===== src/rtl/cache_ctrl_pkg.sv =====
// Shared types for the 2-way cache controller: FSM states and the layout
// of one way's line word, {valid, dirty, tag, block} from MSB down to LSB.
package cache_ctrl_pkg;

    typedef enum logic [2:0] {
        IDLE,
        LOOKUP,
        WRITEBACK,
        FILL,
        RESPOND
    } state_t;

    // The per-set lru bit is kept outside the line word.
    localparam int BLK_LSB = 0;

    function automatic int tag_lsb(input int data_w);
        return data_w;
    endfunction

    function automatic int dirty_pos(input int tag_w, input int data_w);
        return data_w + tag_w;
    endfunction

    function automatic int valid_pos(input int tag_w, input int data_w);
        return data_w + tag_w + 1;
    endfunction

    function automatic int line_w(input int tag_w, input int data_w);
        return data_w + tag_w + 2;
    endfunction

endpackage


===== src/rtl/cache_victim_sel.sv =====
// Victim way choice on a miss: the first invalid way (way0 first),
// otherwise the way named by the set's lru bit.
module cache_victim_sel
    import cache_ctrl_pkg::*;
(
    input  logic [1:0] valid,
    input  logic       lru,
    output logic       victim
);

    always_comb begin
        victim = lru;
        if (!valid[0])
            victim = 1'b0;
        else if (!valid[1])
            victim = 1'b1;
    end

endmodule


===== src/rtl/cache_ctrl_2vias.sv =====
// 2-way set-associative write-back / write-allocate cache controller.
// Define CACHE_CTRL_STATS_EN to add saturating hit_count / miss_count outputs.
module cache_ctrl_2vias
    import cache_ctrl_pkg::*;
#(
    parameter int TAG_W  = 4,
    parameter int IDX_W  = 1,
    parameter int DATA_W = 5
) (
    input  logic                   clock,
    input  logic                   reset,
    input  logic                   req_valid,
    output logic                   req_ready,
    input  logic                   req_write,
    input  logic [TAG_W-1:0]       req_tag,
    input  logic [IDX_W-1:0]       req_index,
    input  logic [DATA_W-1:0]      req_wdata,
    output logic                   rsp_valid,
    output logic [DATA_W-1:0]      rsp_rdata,
    output logic                   rsp_hit,
    output logic                   mem_rd_req,
    output logic                   mem_wr_req,
    output logic [TAG_W+IDX_W-1:0] mem_addr,
    output logic [DATA_W-1:0]      mem_wdata,
    input  logic [DATA_W-1:0]      mem_rdata,
    input  logic                   mem_ack
`ifdef CACHE_CTRL_STATS_EN
    ,
    output logic [15:0]            hit_count,
    output logic [15:0]            miss_count
`endif
);

    localparam int SETS = 1 << IDX_W;
    localparam int LW   = line_w(TAG_W, DATA_W);
    localparam int TL   = tag_lsb(DATA_W);
    localparam int DP   = dirty_pos(TAG_W, DATA_W);
    localparam int VP   = valid_pos(TAG_W, DATA_W);

    state_t state, state_next;

    logic [LW-1:0]     lines [SETS][2];
    logic [SETS-1:0]   lru;

    logic              cur_write;
    logic [TAG_W-1:0]  cur_tag;
    logic [IDX_W-1:0]  cur_index;
    logic [DATA_W-1:0] cur_wdata;
    logic              way;

    logic [LW-1:0]     line0, line1, hit_line, vic_line;
    logic              hit0, hit1, hit, victim, vic_dirty;
    logic [DATA_W-1:0] fill_data;

    assign line0     = lines[cur_index][0];
    assign line1     = lines[cur_index][1];
    assign hit0      = line0[VP] && (line0[TL +: TAG_W] == cur_tag);
    assign hit1      = line1[VP] && (line1[TL +: TAG_W] == cur_tag);
    assign hit       = hit0 || hit1;
    assign hit_line  = hit0 ? line0 : line1;
    assign vic_line  = victim ? line1 : line0;
    assign vic_dirty = vic_line[VP] && vic_line[DP];
    // Write-allocate: a write miss installs the CPU data, not the fetched block.
    assign fill_data = cur_write ? cur_wdata : mem_rdata;
    assign req_ready = (state == IDLE);

    cache_victim_sel u_victim (
        .valid  ({line1[VP], line0[VP]}),
        .lru    (lru[cur_index]),
        .victim (victim)
    );

    always_comb begin
        state_next = state;
        case (state)
            IDLE:      if (req_valid) state_next = LOOKUP;
            LOOKUP:    state_next = hit ? RESPOND : (vic_dirty ? WRITEBACK : FILL);
            WRITEBACK: if (mem_ack) state_next = FILL;
            FILL:      if (mem_ack) state_next = RESPOND;
            RESPOND:   state_next = IDLE;
            default:   state_next = IDLE;
        endcase
    end

    always_ff @(posedge clock) begin
        if (reset) begin
            state      <= IDLE;
            lru        <= '0;
            cur_write  <= 1'b0;
            cur_tag    <= '0;
            cur_index  <= '0;
            cur_wdata  <= '0;
            way        <= 1'b0;
            rsp_valid  <= 1'b0;
            rsp_rdata  <= '0;
            rsp_hit    <= 1'b0;
            mem_rd_req <= 1'b0;
            mem_wr_req <= 1'b0;
            mem_addr   <= '0;
            mem_wdata  <= '0;
            for (int s = 0; s < SETS; s++)
                for (int w = 0; w < 2; w++)
                    lines[s][w] <= '0;
        end else begin
            state      <= state_next;
            rsp_valid  <= (state_next == RESPOND);
            mem_wr_req <= (state_next == WRITEBACK);
            mem_rd_req <= (state_next == FILL);
            case (state)
                IDLE: if (req_valid) begin
                    cur_write <= req_write;
                    cur_tag   <= req_tag;
                    cur_index <= req_index;
                    cur_wdata <= req_wdata;
                end
                LOOKUP: begin
                    rsp_hit <= hit;
                    if (hit) begin
                        lru[cur_index] <= hit0;
                        if (cur_write) begin
                            lines[cur_index][hit1 && !hit0][BLK_LSB +: DATA_W] <= cur_wdata;
                            lines[cur_index][hit1 && !hit0][DP]               <= 1'b1;
                            rsp_rdata <= cur_wdata;
                        end else begin
                            rsp_rdata <= hit_line[BLK_LSB +: DATA_W];
                        end
                    end else begin
                        way       <= victim;
                        mem_addr  <= vic_dirty ? {vic_line[TL +: TAG_W], cur_index}
                                               : {cur_tag, cur_index};
                        mem_wdata <= vic_line[BLK_LSB +: DATA_W];
                    end
                end
                WRITEBACK: if (mem_ack) mem_addr <= {cur_tag, cur_index};
                FILL: if (mem_ack) begin
                    lines[cur_index][way] <= {1'b1, cur_write, cur_tag, fill_data};
                    lru[cur_index]        <= ~way;
                    rsp_rdata             <= fill_data;
                end
                default: ;
            endcase
        end
    end

`ifdef CACHE_CTRL_STATS_EN
    always_ff @(posedge clock) begin
        if (reset) begin
            hit_count  <= '0;
            miss_count <= '0;
        end else if (state == LOOKUP) begin
            if (hit && hit_count != 16'hFFFF)
                hit_count <= hit_count + 16'd1;
            if (!hit && miss_count != 16'hFFFF)
                miss_count <= miss_count + 16'd1;
        end
    end
`endif

endmodule


===== config.mk =====
export PLATFORM = ihp-sg13g2
export DESIGN_NAME = cache_ctrl_2vias
export DESIGN_NICKNAME = d
export VERILOG_FILES = /design/src/rtl/cache_ctrl_pkg.sv /design/src/rtl/cache_victim_sel.sv /design/src/rtl/cache_ctrl_2vias.sv
export SDC_FILE = /design/constraint.sdc
export NUM_CORES = 1
export LEC_CHECK = 0
export BUFFER_PORTS_ARGS = -buffer_cell sg13g2_buf_2
export CAP_MARGIN = 15
export CORE_MARGIN = 25
export CORE_UTILIZATION = 43
export CTS_BUF_LIST = sg13g2_buf_4 sg13g2_buf_8
export DETAILED_ROUTE_END_ITERATION = 10
export RECOVER_POWER = 100
export SLEW_MARGIN = 20
export SYNTH_ARGS = -nofsm -noshare
export SYNTH_HDL_FRONTEND = slang
export SYNTH_HIERARCHICAL = 1
export SYNTH_SLANG_ARGS = --single-unit
export TNS_END_PERCENT = 30

===== constraint.sdc =====
create_clock -name clock -period 2.7 [get_ports clock]
set_input_delay 0.27 -clock clock [delete_from_list [all_inputs] [get_ports clock]]
set_output_delay 0.27 -clock clock [all_outputs]
set_load 0.03 [all_outputs]

===== ihp-sg13g2_excerpts/config.mk =====
# Some lines of ihp-sg13g2/config.mk
# A value set with ?= is a default, which the design's own settings replace.
export DONT_USE_CELLS += \
sg13g2_lgcp_1 \
sg13g2_sighold \
sg13g2_slgcp_1 \
sg13g2_dfrbp_2
export IO_PLACER_V ?= Metal2
export IO_PLACER_H ?= Metal3
export MIN_ROUTING_LAYER    ?= Metal2
export MAX_ROUTING_LAYER    ?= Metal5

===== ihp-sg13g2_excerpts/tech.lef =====
# Some lines of ihp-sg13g2/lef/sg13g2_tech.lef
LAYER Metal1
  TYPE ROUTING ;
  DIRECTION HORIZONTAL ;
  PITCH 0.42 ;
  WIDTH 0.16 ;
END Metal1
LAYER Metal2
  TYPE ROUTING ;
  DIRECTION VERTICAL ;
  PITCH 0.48 ;
  WIDTH 0.20 ;
END Metal2
LAYER Metal3
  TYPE ROUTING ;
  DIRECTION HORIZONTAL ;
  PITCH 0.42 ;
  WIDTH 0.20 ;
END Metal3
LAYER Metal4
  TYPE ROUTING ;
  DIRECTION VERTICAL ;
  PITCH 0.48 ;
  WIDTH 0.20 ;
END Metal4
LAYER Metal5
  TYPE ROUTING ;
  DIRECTION HORIZONTAL ;
  PITCH 0.42 ;
  WIDTH 0.20 ;
END Metal5
# Some lines of ihp-sg13g2/lef/sg13g2_stdcell.lef
SITE CoreSite
  CLASS CORE ;
  SIZE 0.48 BY 3.78 ;
END CoreSite

===== ihp-sg13g2_excerpts/setRC.tcl =====
# Some lines of ihp-sg13g2/setRC.tcl
# Resistance in kohm and capacitance in pF, per um of wire. Final timing uses extracted values instead.
set_layer_rc -layer Metal2 -resistance 2.53519E-03 -capacitance 1.69121E-04
set_layer_rc -layer Metal3 -resistance 1.54329E-03 -capacitance 1.82832E-04
set_layer_rc -layer Metal4 -resistance 6.31424E-04 -capacitance 1.66454E-04
set_layer_rc -layer Metal5 -resistance 6.84051E-04 -capacitance 8.57431E-05
set_wire_rc -signal -resistance 2.07259E-03 -capacitance 1.73072E-04
set_wire_rc -clock -resistance 2.48603E-03 -capacitance 1.44812E-04

===== ihp-sg13g2_excerpts/cells.lib =====
/* Excerpt of the cell library that the flow read, with its values unchanged. It holds, for a
   selection of cell families, the type with the most instances after synthesis (run 1). Some cells
   of the worst setup path after layout (run 1) are included. Delay tables are given for some arcs
   of that path. Of an arc's conditions, only those that set its delay on the path are kept.
   Everything else is left out. */
/* ihp-sg13g2/lib/sg13g2_stdcell_typ_1p20V_25C.lib */
library (sg13g2_stdcell_typ_1p20V_25C) {
  delay_model : table_lookup;
  capacitive_load_unit (1,pf);
  leakage_power_unit : "1pW";
  time_unit : "1ns";
  voltage_unit : "1V";
  input_threshold_pct_fall : 50;
  input_threshold_pct_rise : 50;
  nom_temperature : 25;
  nom_voltage : 1.2;
  output_threshold_pct_fall : 50;
  output_threshold_pct_rise : 50;
  slew_lower_threshold_pct_fall : 20;
  slew_lower_threshold_pct_rise : 20;
  slew_upper_threshold_pct_fall : 80;
  slew_upper_threshold_pct_rise : 80;
  operating_conditions (sg13g2_stdcell_typ_1p20V_25C) {
    process : 1;
    temperature : 25;
    voltage : 1.2;
  }
  lu_table_template (TIMING_DELAY_7x7ds1) {
    variable_1 : input_net_transition;
    variable_2 : total_output_net_capacitance;
  }
  cell (sg13g2_a21o_1) {
    area : 12.7008;
    pin (X) {
      direction : "output";
      function : "((A1*A2)+B1)";
      timing () {
        related_pin : "B1";
        timing_sense : positive_unate;
        timing_type : combinational;
        when : "(A1 * !A2)";
        cell_fall (TIMING_DELAY_7x7ds1) {
          index_1 ("0.0186, 0.0966, 0.174, 0.3294, 0.6408, 1.263, 2.5074");
          index_2 ("0.001, 0.0234, 0.039, 0.0648, 0.108, 0.18, 0.3");
          values ( \
            "0.0901402, 0.154753, 0.190701, 0.248833, 0.345181, 0.505336, 0.771759", \
            "0.12255, 0.187535, 0.223801, 0.282021, 0.378277, 0.538487, 0.805015", \
            "0.146158, 0.212662, 0.249121, 0.307515, 0.404032, 0.564307, 0.83072", \
            "0.180788, 0.24963, 0.286374, 0.344934, 0.441959, 0.602351, 0.869126", \
            "0.228856, 0.303456, 0.340949, 0.39918, 0.496167, 0.656833, 0.923722", \
            "0.291131, 0.376099, 0.414691, 0.472539, 0.569275, 0.729958, 0.997325", \
            "0.370661, 0.475097, 0.517637, 0.578478, 0.676273, 0.835808, 1.10286" \
          );
        }
      }
    }
    pin (A1) {
      direction : "input";
      capacitance : 0.00271758;
    }
    pin (A2) {
      direction : "input";
      capacitance : 0.00280734;
    }
    pin (B1) {
      direction : "input";
      capacitance : 0.00263163;
    }
  }
  cell (sg13g2_dfrbpq_1) {
    area : 48.9888;
    cell_leakage_power : 510.516;
    pin (Q) {
      direction : "output";
      function : "IQ";
    }
    pin (CLK) {
      direction : "input";
      capacitance : 0.00276968;
    }
    pin (D) {
      direction : "input";
      capacitance : 0.00141962;
    }
    pin (RESET_B) {
      direction : "input";
      capacitance : 0.00508666;
    }
    ff (IQ,IQN) {
      clear : "RESET_B'";
      clocked_on : "CLK";
      next_state : "D";
    }
  }
  cell (sg13g2_inv_1) {
    area : 5.4432;
    pin (Y) {
      direction : "output";
      function : "!(A)";
      timing () {
        related_pin : "A";
        timing_sense : negative_unate;
        timing_type : combinational;
        cell_fall (TIMING_DELAY_7x7ds1) {
          index_1 ("0.0186, 0.0966, 0.174, 0.3294, 0.6408, 1.263, 2.5074");
          index_2 ("0.001, 0.0234, 0.039, 0.0648, 0.108, 0.18, 0.3");
          values ( \
            "0.0198838, 0.0721482, 0.106608, 0.163526, 0.258838, 0.417664, 0.68239", \
            "0.0396842, 0.11785, 0.155482, 0.21366, 0.309006, 0.467732, 0.732414", \
            "0.0504068, 0.151895, 0.196172, 0.259858, 0.357974, 0.517016, 0.781368", \
            "0.0639681, 0.20284, 0.259958, 0.33725, 0.447722, 0.613551, 0.87889", \
            "0.0825663, 0.278092, 0.355484, 0.457674, 0.59548, 0.788178, 1.07181", \
            "0.10692, 0.382434, 0.493138, 0.633677, 0.820791, 1.06594, 1.40599", \
            "0.138582, 0.518518, 0.678865, 0.883179, 1.1421, 1.4823, 1.92415" \
          );
        }
      }
    }
    pin (A) {
      direction : "input";
      capacitance : 0.00286745;
    }
  }
  cell (sg13g2_mux2_1) {
    area : 18.144;
    cell_leakage_power : 246.339;
    pin (X) {
      direction : "output";
      function : "(!S*A0)+(S*A1)";
      timing () {
        related_pin : "S";
        timing_sense : negative_unate;
        timing_type : combinational;
        when : "(A0 * !A1)";
        cell_fall (TIMING_DELAY_7x7ds1) {
          index_1 ("0.0186, 0.0966, 0.174, 0.3294, 0.6408, 1.263, 2.5074");
          index_2 ("0.001, 0.0234, 0.039, 0.0648, 0.108, 0.18, 0.3");
          values ( \
            "0.138607, 0.204684, 0.240811, 0.299048, 0.395457, 0.555442, 0.821987", \
            "0.171992, 0.237997, 0.274246, 0.332492, 0.428918, 0.58914, 0.855724", \
            "0.193266, 0.259153, 0.295551, 0.353757, 0.450214, 0.610351, 0.876965", \
            "0.223782, 0.289763, 0.326061, 0.384371, 0.480781, 0.640974, 0.90745", \
            "0.268417, 0.334422, 0.370815, 0.429111, 0.525507, 0.685743, 0.952196", \
            "0.330238, 0.396961, 0.433315, 0.491585, 0.588106, 0.748273, 1.01484", \
            "0.412935, 0.481315, 0.517845, 0.576458, 0.672935, 0.833431, 1.0999" \
          );
        }
      }
    }
    pin (A0) {
      direction : "input";
      capacitance : 0.00278055;
    }
    pin (A1) {
      direction : "input";
      capacitance : 0.00288461;
    }
    pin (S) {
      direction : "input";
      capacitance : 0.00505031;
    }
  }
  cell (sg13g2_nand2_1) {
    area : 7.2576;
    cell_leakage_power : 81.2456;
    pin (Y) {
      direction : "output";
      function : "!(A*B)";
    }
    pin (A) {
      direction : "input";
      capacitance : 0.00288593;
    }
    pin (B) {
      direction : "input";
      capacitance : 0.00297812;
    }
  }
}

# Word level (Yosys, flattened, before mapping)
# Memories as Yosys holds them, arrays and structs flattened. A register that Yosys moved wholly into a read port is not among the register bits.
# Index checks and enable logic that the tools add are counted.
# W data, S select, Z words.
# op_classes
n_lt_le_gt_ge	6
eq_ne	12
mux	95
n_bitwise	48
n_reduce_logical	17
# ops
cell	n
$mux W22	5
$mux W1	62
$mux W5	9
$or A1 B1 Y1	44
$demux W11 S1	3
$mux W11	2
$reduce_or A22 Y1	1
$pmux W5 S2	2
$eq A3 B2 Y1 const B	4
$mux W3	4
$pmux W3 S4	1
$mux W10	1
$eq A4 B4 Y1	2
$ne A2 B2 Y1 const B	4
$logic_and A1 B1 Y1	7
$reduce_and A3 Y1	2
$bwmux W2	2
$ge A2 B2 Y1 const B	2
$lt A2 B1 Y1 const B	2
$mux W2	2
$not A1 Y2	2
$pmux W2 S2	1
$reduce_and A2 Y1	2
$reduce_bool A2 Y1	2
9 further kinds	10
# word_totals
ff_bits	36
mem_bits_rw	44
input_bits	20
output_inout_bits	20
elab_cells	193
n_memories	1
# memory_table
memory	depth	word_bits	read_ports	rd_clocked_by_memory_dff	wr	line_no	rtl
lines	2	22	1	1	2	cache_ctrl_2vias.sv:42	logic [LW-1:0] lines [SETS][2];

# Longest topological paths before layout
# Gate-level depths: netlist (run 1).
# logic_depth
word_depth	14
ltp_mapped	14
mapped_depth_nobuf	9

# Cells and area by module
# The synthesis (run 1) kept the hierarchy.
# by_module_without_submodules
module	n_inst	cells_per_inst	area_each_um2	seq_area_each_um2
cache_ctrl_2vias	1	471	8328.1	3919.1
cache_victim_sel	1	2	18.1	0.0

# Worst setup path after synthesis (run 1)
# Ideal clock, no wire load.
# synth_timing
kind	register -> register
from	reg (tool-made name)
to	reg mem_addr[1]
arrival_ns	1.809
required_ns	2.578
setup_slack_ns	0.769
stages_incl_launch_ff	15
cell_sequence	dfrbpq_1 -> buf_16 -> buf_2 -> buf_2 -> mux2_1 -> nand2b_1 -> and2_1 -> buf_1 -> inv_1 -> a21o_1 -> a22oi_1 -> buf_2 -> nand2b_1 -> a21oi_1 -> mux2_1
# synth_lines
item	line_no	rtl
to (signal assigned)	cache_ctrl_2vias.sv:129	mem_addr <= vic_dirty ? {vic_line[TL +: TAG_W], cur_index}
to (signal assigned)	cache_ctrl_2vias.sv:134	WRITEBACK: if (mem_ack) mem_addr <= {cur_tag, cur_index};
to (decl)	cache_ctrl_2vias.sv:23	output logic [TAG_W+IDX_W-1:0] mem_addr,

# Cells and area after synthesis (run 1), for the excerpt's cell types
# synth_cell_usage
cell_type	n	total_area_um2
nand2_1	83	602.4
dfrbpq_1	80	3919.1
mux2_1	51	925.3
inv_1	16	87.1
a21o_1	14	177.8
types not in the excerpt (30)	229	2634.5
all cells	473	8346.2

# Slew, load and delay along the final worst setup path (run 1)
# With extracted wires. A load is pins plus wire; the timer also models wire resistance, so a delay can differ from the table's value at that load.
# layout_launch
kind	register -> register
launch_clk_at_ns	0.2237
# layout_arcs
cell_type	arc	edge_in_out	wire_delay_in_ns	input_slew_ns	output_load_pF	cell_delay_ns	t_out_ns
dfrbpq_1	CLK -> Q	rise -> rise	0.0000	0.0293	0.0437	0.2829	0.5067
buf_1	A -> X	rise -> rise	0.0004	0.1819	0.0524	0.2527	0.7597
mux2_1	S -> X	rise -> fall	0.0005	0.2180	0.0035	0.2093	0.9696
nand2b_1	B -> Y	fall -> rise	0.0000	0.0373	0.0032	0.0392	1.0088
and2_1	B -> X	rise -> rise	0.0000	0.0308	0.0541	0.2296	1.2384
inv_1	A -> Y	rise -> fall	0.0002	0.2252	0.0320	0.1951	1.4337
a21o_1	B1 -> X	fall -> fall	0.0003	0.1431	0.0118	0.1683	1.6023
a22oi_1	B1 -> Y	fall -> rise	0.0002	0.0537	0.0300	0.2438	1.8463
nand3_1	C -> Y	rise -> fall	0.0002	0.2784	0.0073	0.1620	2.0084
a21oi_1	A1 -> Y	fall -> rise	0.0001	0.1024	0.0041	0.0931	2.1016
mux2_1	A1 -> X	rise -> rise	0.0000	0.0743	0.0024	0.1022	2.2038
# layout_capture
arrival_ns	2.2039
required_ns	2.8052
setup_slack_ns	0.6013

==> flow_summary.toml, run 1 <==
[global_route]
grt_pass1_wl_mm = 24.13
grt_pass1_vias = 3761
antenna_found_initial = 0
grt_util_all_layers_pct = 5.854
grt_max_degree = 17
grt.overflow.total = 0

[route]
firstDrtPassIters = 4
drtIter0Drc = 163
wl_per_cell_um = 25.27
routed_via_density = 5.803
post-route-drc-count = 0
wl_metal4_um = 327
routed_wirelength_mm = 15.11
ant_nets = 0
num_vias = 3470
wl_metal2_mm = 7.195
wl_metal3_mm = 7.563

[worst_setup_path]
critPathArrivalTime_ns = 2.20
reg2reg_to = "mem_addr[2]"
r2r_slack_ns = 0.60
setup.worst_path.class = "reg2reg"
critPathRequiredTime_ns = 2.81
cp_max_fo = 8
end_kind = "register"
endpoint = "mem_addr[2]"
rr_worst_depth = 10
worstSetupStartpointType = "register"

[cells_and_area]
syn_to_final_growth_pct = 12.57
final_nets = 620
layout_common_cells = "nand2_1 (83), dfrbpq_1 (80), tiehi (80), mux2_1 (51), buf_1 (49)"
diodes = 0
drive_gt1_share_pct = 6.689
mostFrequentLayoutCell = "nand2_1"

[synth]
ys_seq_elements = 80
yosysUniqueCellTypes = 35
synth.top_cell.area_share_pct = 46.96
synth_top_cells_by_area = "dfrbpq_1 (47%), mux2_1 (11%), nand2_1 (7.2%)"
syn_area_mm2 = 0.008346
seq_area_frac_synth_pct = 46.96
yosysWarningCount = 4
yosysTopAreaCell = "dfrbpq_1"
syn_area_per_cell_um2 = 17.65
netlist_instances = 473
synth_flop_cell = "dfrbpq_1"

[placement]
dp.final_hpwl_mm = 12.14
port_buffers = 39
gp_congestion = 0.5071
post-place-ws_ns = 0.6452

[hold_path]
hold_class = "in2reg"

[timing]
fin_tns_setup_ns = 0
rsz0062_at_grt = "no"
drv_fanout = 1
max_freq_ghz = 0.4765
setup_ws_ns = 0.6013
tightest_slew_ns = 0.4238
min_period_over_period_pct = 77.73
timing.hold.ws_ns = 0.2162
layout_min_cycle_time_ns = 2.099
slew_viol_final = 0
fin_worst_skew_ns = 0.006519
slew_headroom_pct = 83.10
finalHoldViolCount = 0
setup_viol = 0

[flow_run]
cap_violations = 0

[clock_tree]
cts_resized = 0
root_buffer = "buf_8"
hold_buffers = 0
clkTransAtPathRegs_ns = 0.03
cts.path.max_buffers = 2
cts_num_sinks = 80
htreeDepth = 4
clk-insertion-delay-late_ns = 0.23
cts_tree = "done"
cts_made_buffers = 17
cts_setup_buffers = 0

[power_and_ir_drop]
ir_drop_uv = 2187
power_density_mw_per_mm2 = 293.5
p_leak_nw = 622.5

[floorplanning]
coreArea_mm2 = 0.01888
start_util_pct = 44.21
dieArea_mm2 = 0.03584
die_h_um = 189.3
die_w_um = 189.3
tapCellCount = 0
ios = 40
num_rows = 36

[run_status]
status = "finished, violations left"
violations = "fanout limit"
power breakdown:
group / switching (W) / internal [W]
Combinational: 0.000173 / 0.000135
Sequential: 0.0000327 / 0.00166
Clock: 0.000295 / 0.000457
Total: 0.000501 / 0.00226
critical path: stages, from the launching register on:
cell and delay [ns]:
dfrbpq_1 0.28, buf_1 0.25, mux2_1 0.21, nand2b_1 0.04
and2_1 0.23, inv_1 0.20, a21o_1 0.17, a22oi_1 0.24
nand3_1 0.16, a21oi_1 0.09, mux2_1 0.10
per-layer routing:
metal | vias to the layer above | GRT usage, % | part of all wire, %
Metal2 | 1562 | 13.07 | 48
Metal1 | 1859 | - | -
Metal5 | - | 0 | 0.16
Metal4 | 2 | 0 | 2.2
Metal3 | 47 | 10.56 | 50
cell type report:
| type | instances | area (um2) |
|---|---|---|
| Clock buffer | 17 | 401.0 |
| Tie cell | 80 | 580.6 |
| Sequential cell | 80 | 3919 |
| Inverter | 16 | 87.09 |
| Fill cell | 1129 | 9482 |
| Multi-Input combinational cell | 337 | 3879 |
| Timing Repair Buffer | 68 | 528.0 |
flip-flops by register name, indices dropped and copies added, names as in the netlist, 2 cells and up, named ones only:
name,flops
rsp_rdata,5
mem_addr,5
cur_tag,4
mem_wdata,5
cur_wdata,5
lru,2
lines,44
state,2
stage by stage:
step	cells	utilization, %	total power, W	area (um2)
after floorplan	552	-	0.001962	8920
after global routing	598	49.77	0.002859	9395
after detailed placement	581	48.03	0.002028	9067
after CTS	598	50.15	0.002787	9468
after global placement	581	48.03	0.002023	9067
final	598	49.77	0.002758	9395
cells by family (layout without fill, tap and decap cells):
family / after synthesis / after routing / synth area share [%]
AND/OR/NAND/NOR: 192 / 192 / 19.63
flip-flops: 80 / 80 / 46.96
AO/OA/AOI/OAI: 73 / 73 / 9.021
multiplexers: 65 / 65 / 17.04
buffers and inverters: 55 / 101 / 6.044
XOR/XNOR: 7 / 7 / 1.217
other: 1 / 80 / 0.08696
Yosys cell counts, types with 4 or more instances:
cell / n
nand2_1: 83
dfrbpq_1: 80
mux2_1: 51
nor2b_1: 32
a21oi_1: 30
buf_1: 21
o21ai_1: 21
inv_1: 16
a21o_1: 14
and2_1: 14
nor3_1: 14
mux4_1: 12
nand2b_1: 12
nor2_1: 12
buf_2: 10
nand3_1: 8
xnor2_1: 6
a221oi_1: 4
buf_4: 4
nand4_1: 4
worst min-delay path by stage:
stage,slack (ns),cells after the start,end,start
2_1_floorplan,0.27,2,lines[0][5],lines[0][5]
3_3_place_gp,0.28,2,rsp_hit,rsp_hit
3_5_place_dp,0.29,2,rsp_hit,rsp_hit
4_1_cts,0.20,3,cur_wdata[3],req_wdata[3]
5_1_grt,0.19,3,cur_wdata[3],req_wdata[3]
6_report,0.22,3,cur_wdata[3],req_wdata[3]
Note: power is estimated with default switching activity, not from simulation.
==> run 2, diff against run 1 <==
clock period = 2.09 ns   (was 2.7 ns; I/O delays follow)
==> flow_summary.toml, run 2 (same netlist as run 1, synthesis figures left out) <==
[route]
drtIter0Drc = 235
routed_wirelength_mm = 15.30
routed_via_density = 5.781
wl_metal2_mm = 7.361
post-route-drc-count = 0
wl_metal3_mm = 7.630
num_vias = 3486
firstDrtPassIters = 4
highest_layer = "Metal4"
wl_per_cell_um = 25.38
ant_nets = 0
wl_metal4_um = 310

[global_route]
antenna_found_initial = 0
grt_max_degree = 17
grt_pass1_wl_mm = 24.07
grt.overflow.total = 0
grt_util_all_layers_pct = 5.906
grt_pass1_vias = 3712

[worst_setup_path]
crit_slowest_cell = "dfrbpq_1"
end_kind = "register"
cp_max_fo = 8
rr_worst_depth = 9
cpPeakStageDelay_ns = 0.31
crit_chain = "buf_8 -> mux2_1 -> xnor2_1 -> nand4_1 -> buf_1 -> buf_1 -> nand4_1 -> a21oi_1 -> mux2_1"
critPathRequiredTime_ns = 2.20
path_delay_family = "buffers and inverters"
reg2reg_to = "mem_addr[2]"
path_buf_inv = 3
r2r_slack_ns = 0.24
setup.worst_path.class = "reg2reg"
worstSetupStartpointType = "register"
critPathArrivalTime_ns = 1.96

[floorplanning]
dieArea_mm2 = 0.03584
ios = 40
die_w_um = 189.3
coreArea_mm2 = 0.01888
tapCellCount = 0
num_rows = 36
start_util_pct = 44.21
die_h_um = 189.3

[timing]
max_freq_ghz = 0.5402
fin_tns_setup_ns = 0
slew_headroom_pct = 84.34
setup_ws_ns = 0.2388
rsz0062_at_grt = "no"
finalHoldViolCount = 0
layout_min_cycle_time_ns = 1.851
slew_viol_final = 0
drv_fanout = 1
tightest_slew_ns = 0.3927
setup_viol = 0
min_period_over_period_pct = 88.57
timing.hold.ws_ns = 0.1479
fin_worst_skew_ns = 0.01114

[power_and_ir_drop]
p_leak_nw = 623.7
ir_drop_uv = 7266
power_density_mw_per_mm2 = 379.7

[hold_path]
worstHoldEndpoint = "cur_wdata[3]"
min_from = "req_wdata[3]"
hold_class = "in2reg"
hold-path-cell-count = 3

[flow_run]
cap_violations = 0

[clock_tree]
cts_setup_buffers = 0
clk-insertion-delay-late_ns = 0.23
cts.path.max_buffers = 2
cts_resized = 0
cts_made_buffers = 17
cts_tree = "done"
cts_num_sinks = 80
root_buffer = "buf_8"
htreeDepth = 4
hold_buffers = 0
clkTransAtPathRegs_ns = 0.03

[placement]
post-place-ws_ns = 0.3245
gp_congestion = 0.5051
port_buffers = 39
dp.final_hpwl_mm = 12.26
place_area_mm2 = 0.009119

[cells_and_area]
drive_gt1_share_pct = 6.799
layout_common_cells = "nand2_1 (83), dfrbpq_1 (80), tiehi (80), buf_1 (53), mux2_1 (51)"
syn_to_final_growth_pct = 13.17
largest_register = "lines"
finalCoreUtilization_pct = 50.04
design_area_mm2 = 0.009446
mostFrequentLayoutCell = "nand2_1"
diodes = 0
final_nets = 625
largest_reg_flops = 44

[run_status]
violations = "fanout limit"
status = "finished, violations left"
## run 2: final cells by class
type	instances	area, um2
Inverter	16	87.09
Tie cell	80	580.6
Fill cell	1115	9431
Sequential cell	80	3919
Timing Repair Buffer	73	580.6
Multi-Input combinational cell	337	3877
Clock buffer	17	401.0
## run 2: worst min-delay path, cell delays in order
cell and delay (ns):
buf_2 0.06, nand2_1 0.03, a21oi_1 0.05
## run 2: worst max-delay path by stage
| stage | start | to | slack (ns) | cells after the start |
|---|---|---|---|---|
| after floorplan | register | mem_addr[1] | 0.16 | 14 |
| after global placement | register | mem_addr[2] | 0.35 | 9 |
| after detailed placement | register | mem_addr[4] | 0.32 | 9 |
| after CTS | register | mem_addr[2] | 0.32 | 9 |
| after global routing | register | lines[0][20] | 0.11 | 7 |
| final | register | mem_addr[2] | 0.24 | 9 |
## run 2: stage by stage
stage / cells / total power (W)
final: 603 / 0.003587
after global routing: 603 / 0.003711
after CTS: 603 / 0.003621
after detailed placement: 586 / 0.002625
after global placement: 586 / 0.002619
after floorplan: 552 / 0.002534
## run 2: layer usage
layer / track usage [%] / up-vias
Metal5: 0 / -
Metal4: 0 / 0
Metal3: 10.38 / 45
Metal2: 13.54 / 1575
Metal1: - / 1866
## run 2: report_power, final
| group | switching, W | internal (W) |
|---|---|---|
| Combinational | 0.000235 | 0.000179 |
| Sequential | 0.0000342 | 0.00215 |
| Clock | 0.000398 | 0.000591 |
| Total | 0.000667 | 0.00292 |
==> run 3, diff against run 2 <==
CAP_MARGIN = 20   (was 15)
CTS_CLUSTER_SIZE = 4   (was not set)
REMOVE_ABC_BUFFERS = 1   (was not set)
==> flow_summary.toml, run 3 (same netlist as run 1, synthesis figures left out) <==
[clock_tree]
hold_buffers = 0
cts_tree = "done"
cts_setup_buffers = 0
cts_resized = 0
cts_made_buffers = 17
clkTransAtPathRegs_ns = 0.03
cts.path.max_buffers = 2
htreeDepth = 4
root_buffer = "buf_8"
cts_num_sinks = 80
clk-insertion-delay-late_ns = 0.23

[placement]
place_area_mm2 = 0.009110
gp_congestion = 0.4959
dp.final_hpwl_mm = 12.53
port_buffers = 39
post-place-ws_ns = 0.2993

[cells_and_area]
final_nets = 626
largest_reg_flops = 44
layout_common_cells = "nand2_1 (83), dfrbpq_1 (80), tiehi (80), buf_1 (55), mux2_1 (51)"
nFillCells = 1133
drive_gt1_share_pct = 6.457
design_area_mm2 = 0.009431
mostFrequentLayoutCell = "nand2_1"
diodes = 0
syn_to_final_growth_pct = 13.00
largest_register = "lines"

[timing]
tightest_slew_ns = 0.4499
setup_ws_ns = 0.2472
fin_tns_setup_ns = 0
fin_worst_skew_ns = 0.01072
setup_viol = 0
finalHoldViolCount = 0
drv_fanout = 1
timing.hold.ws_ns = 0.1548
layout_min_cycle_time_ns = 1.843
max_freq_ghz = 0.5427
min_period_over_period_pct = 88.17
slew_headroom_pct = 82.06
slew_viol_final = 0
rsz0062_at_grt = "no"

[global_route]
grt_pass1_vias = 3836
grt_pass1_wl_mm = 24.70
antenna_found_initial = 0
grt_util_all_layers_pct = 5.981
grt_max_degree = 17
grt.overflow.total = 0

[route]
wl_metal3_mm = 7.758
drtIter0Drc = 155
num_vias = 3475
routed_via_density = 5.753
ant_nets = 0
routed_wirelength_mm = 15.51
wl_metal4_um = 264
wl_metal2_mm = 7.487
post-route-drc-count = 0
wl_per_cell_um = 25.68
firstDrtPassIters = 4

[floorplanning]
dieArea_mm2 = 0.03584
tapCellCount = 0
num_rows = 36
ios = 40
start_util_pct = 44.21
coreArea_mm2 = 0.01888
die_w_um = 189.3
die_h_um = 189.3

[worst_setup_path]
end_kind = "register"
setup.worst_path.class = "reg2reg"
cp_max_fo = 8
path_buf_inv = 1
critPathRequiredTime_ns = 2.19
crit_slowest_cell = "dfrbpq_1"
cpMostUsedCell = "mux2_1"
critPathArrivalTime_ns = 1.95
path_delay_family = "compound AO/OA/AOI/OAI gates"
crit_chain = "mux2_1 -> nand2b_1 -> and2_1 -> inv_1 -> a21o_1 -> a22oi_1 -> nand3_1 -> a21oi_1 -> mux2_1"
worstSetupStartpointType = "register"
cpPeakStageDelay_ns = 0.29

[run_status]
violations = "fanout limit"
status = "finished, violations left"

[power_and_ir_drop]
ir_drop_uv = 4311
finalPower_w = 0.003583
combinationalPowerShare_pct = 11.6
pwr-share-clk_pct = 27.5
p_leak_nw = 621.5
p_sw_w = 0.0006651
power_density_mw_per_mm2 = 379.9
switching_share_pct = 18.57
p_int_w = 0.002917
seqPwrFrac_pct = 60.9

[hold_path]
hold_class = "in2reg"
min_from = "req_tag[0]"

[flow_run]
cap_violations = 0
[run 3: area by class of cell]
cell class / instances / area, um2 / area share [%]
inverters: 16 / 87.09 / 0.9234
multi-input cells: 337 / 3872 / 41.05
tie cells: 80 / 580.6 / 6.156
flip-flops and latches: 80 / 3919 / 41.55
clock buffers: 17 / 401.0 / 4.252
repair buffers: 74 / 571.5 / 6.060
[run 3: worst register-to-register path: stages, from the launching register on]
cell and delay, ns:
dfrbpq_1 0.29, mux2_1 0.21, nand2b_1 0.04, and2_1 0.23
inv_1 0.19, a21o_1 0.17, a22oi_1 0.26, nand3_1 0.15
a21oi_1 0.09, mux2_1 0.10
[run 3: routing by layer]
metal / global-route usage (%) / part of all wire, % / vias up
Metal1: - / - / 1868
Metal2: 13.53 / 48 / 1574
Metal3: 10.56 / 50 / 33
Metal4: 0.1233 / 1.7 / 0
Metal5: 0 / 0 / -
[run 3: through the flow]
stage | std cells | util (%)
6_report | 604 | 49.96
5_1_grt | 604 | 49.96
4_1_cts | 604 | 50.38
3_5_place_dp | 587 | 48.26
3_3_place_gp | 587 | 48.26
2_1_floorplan | 513 | -
[run 3: path summary, 6_finish.rpt]
path | to | slack [ns] | depth (start not counted)
worst max-delay path | mem_addr[2] | 0.25 | 9
worst min-delay path | cur_tag[0] | 0.15 | 3
worst max register to register | mem_addr[2] | 0.25 | 9
worst min register to register | rsp_hit | 0.29 | 2
[run 3: power by group through the flow]
stage	Sequential [W]	Combinational (W)	Clock (W)
floorplan	0.00223	0.000255	0
global placement	0.00220	0.000418	0
detailed placement	0.00220	0.000424	0
CTS	0.00218	0.000425	0.00101
global route	0.00219	0.000458	0.00107
finish	0.00218	0.000414	0.000986
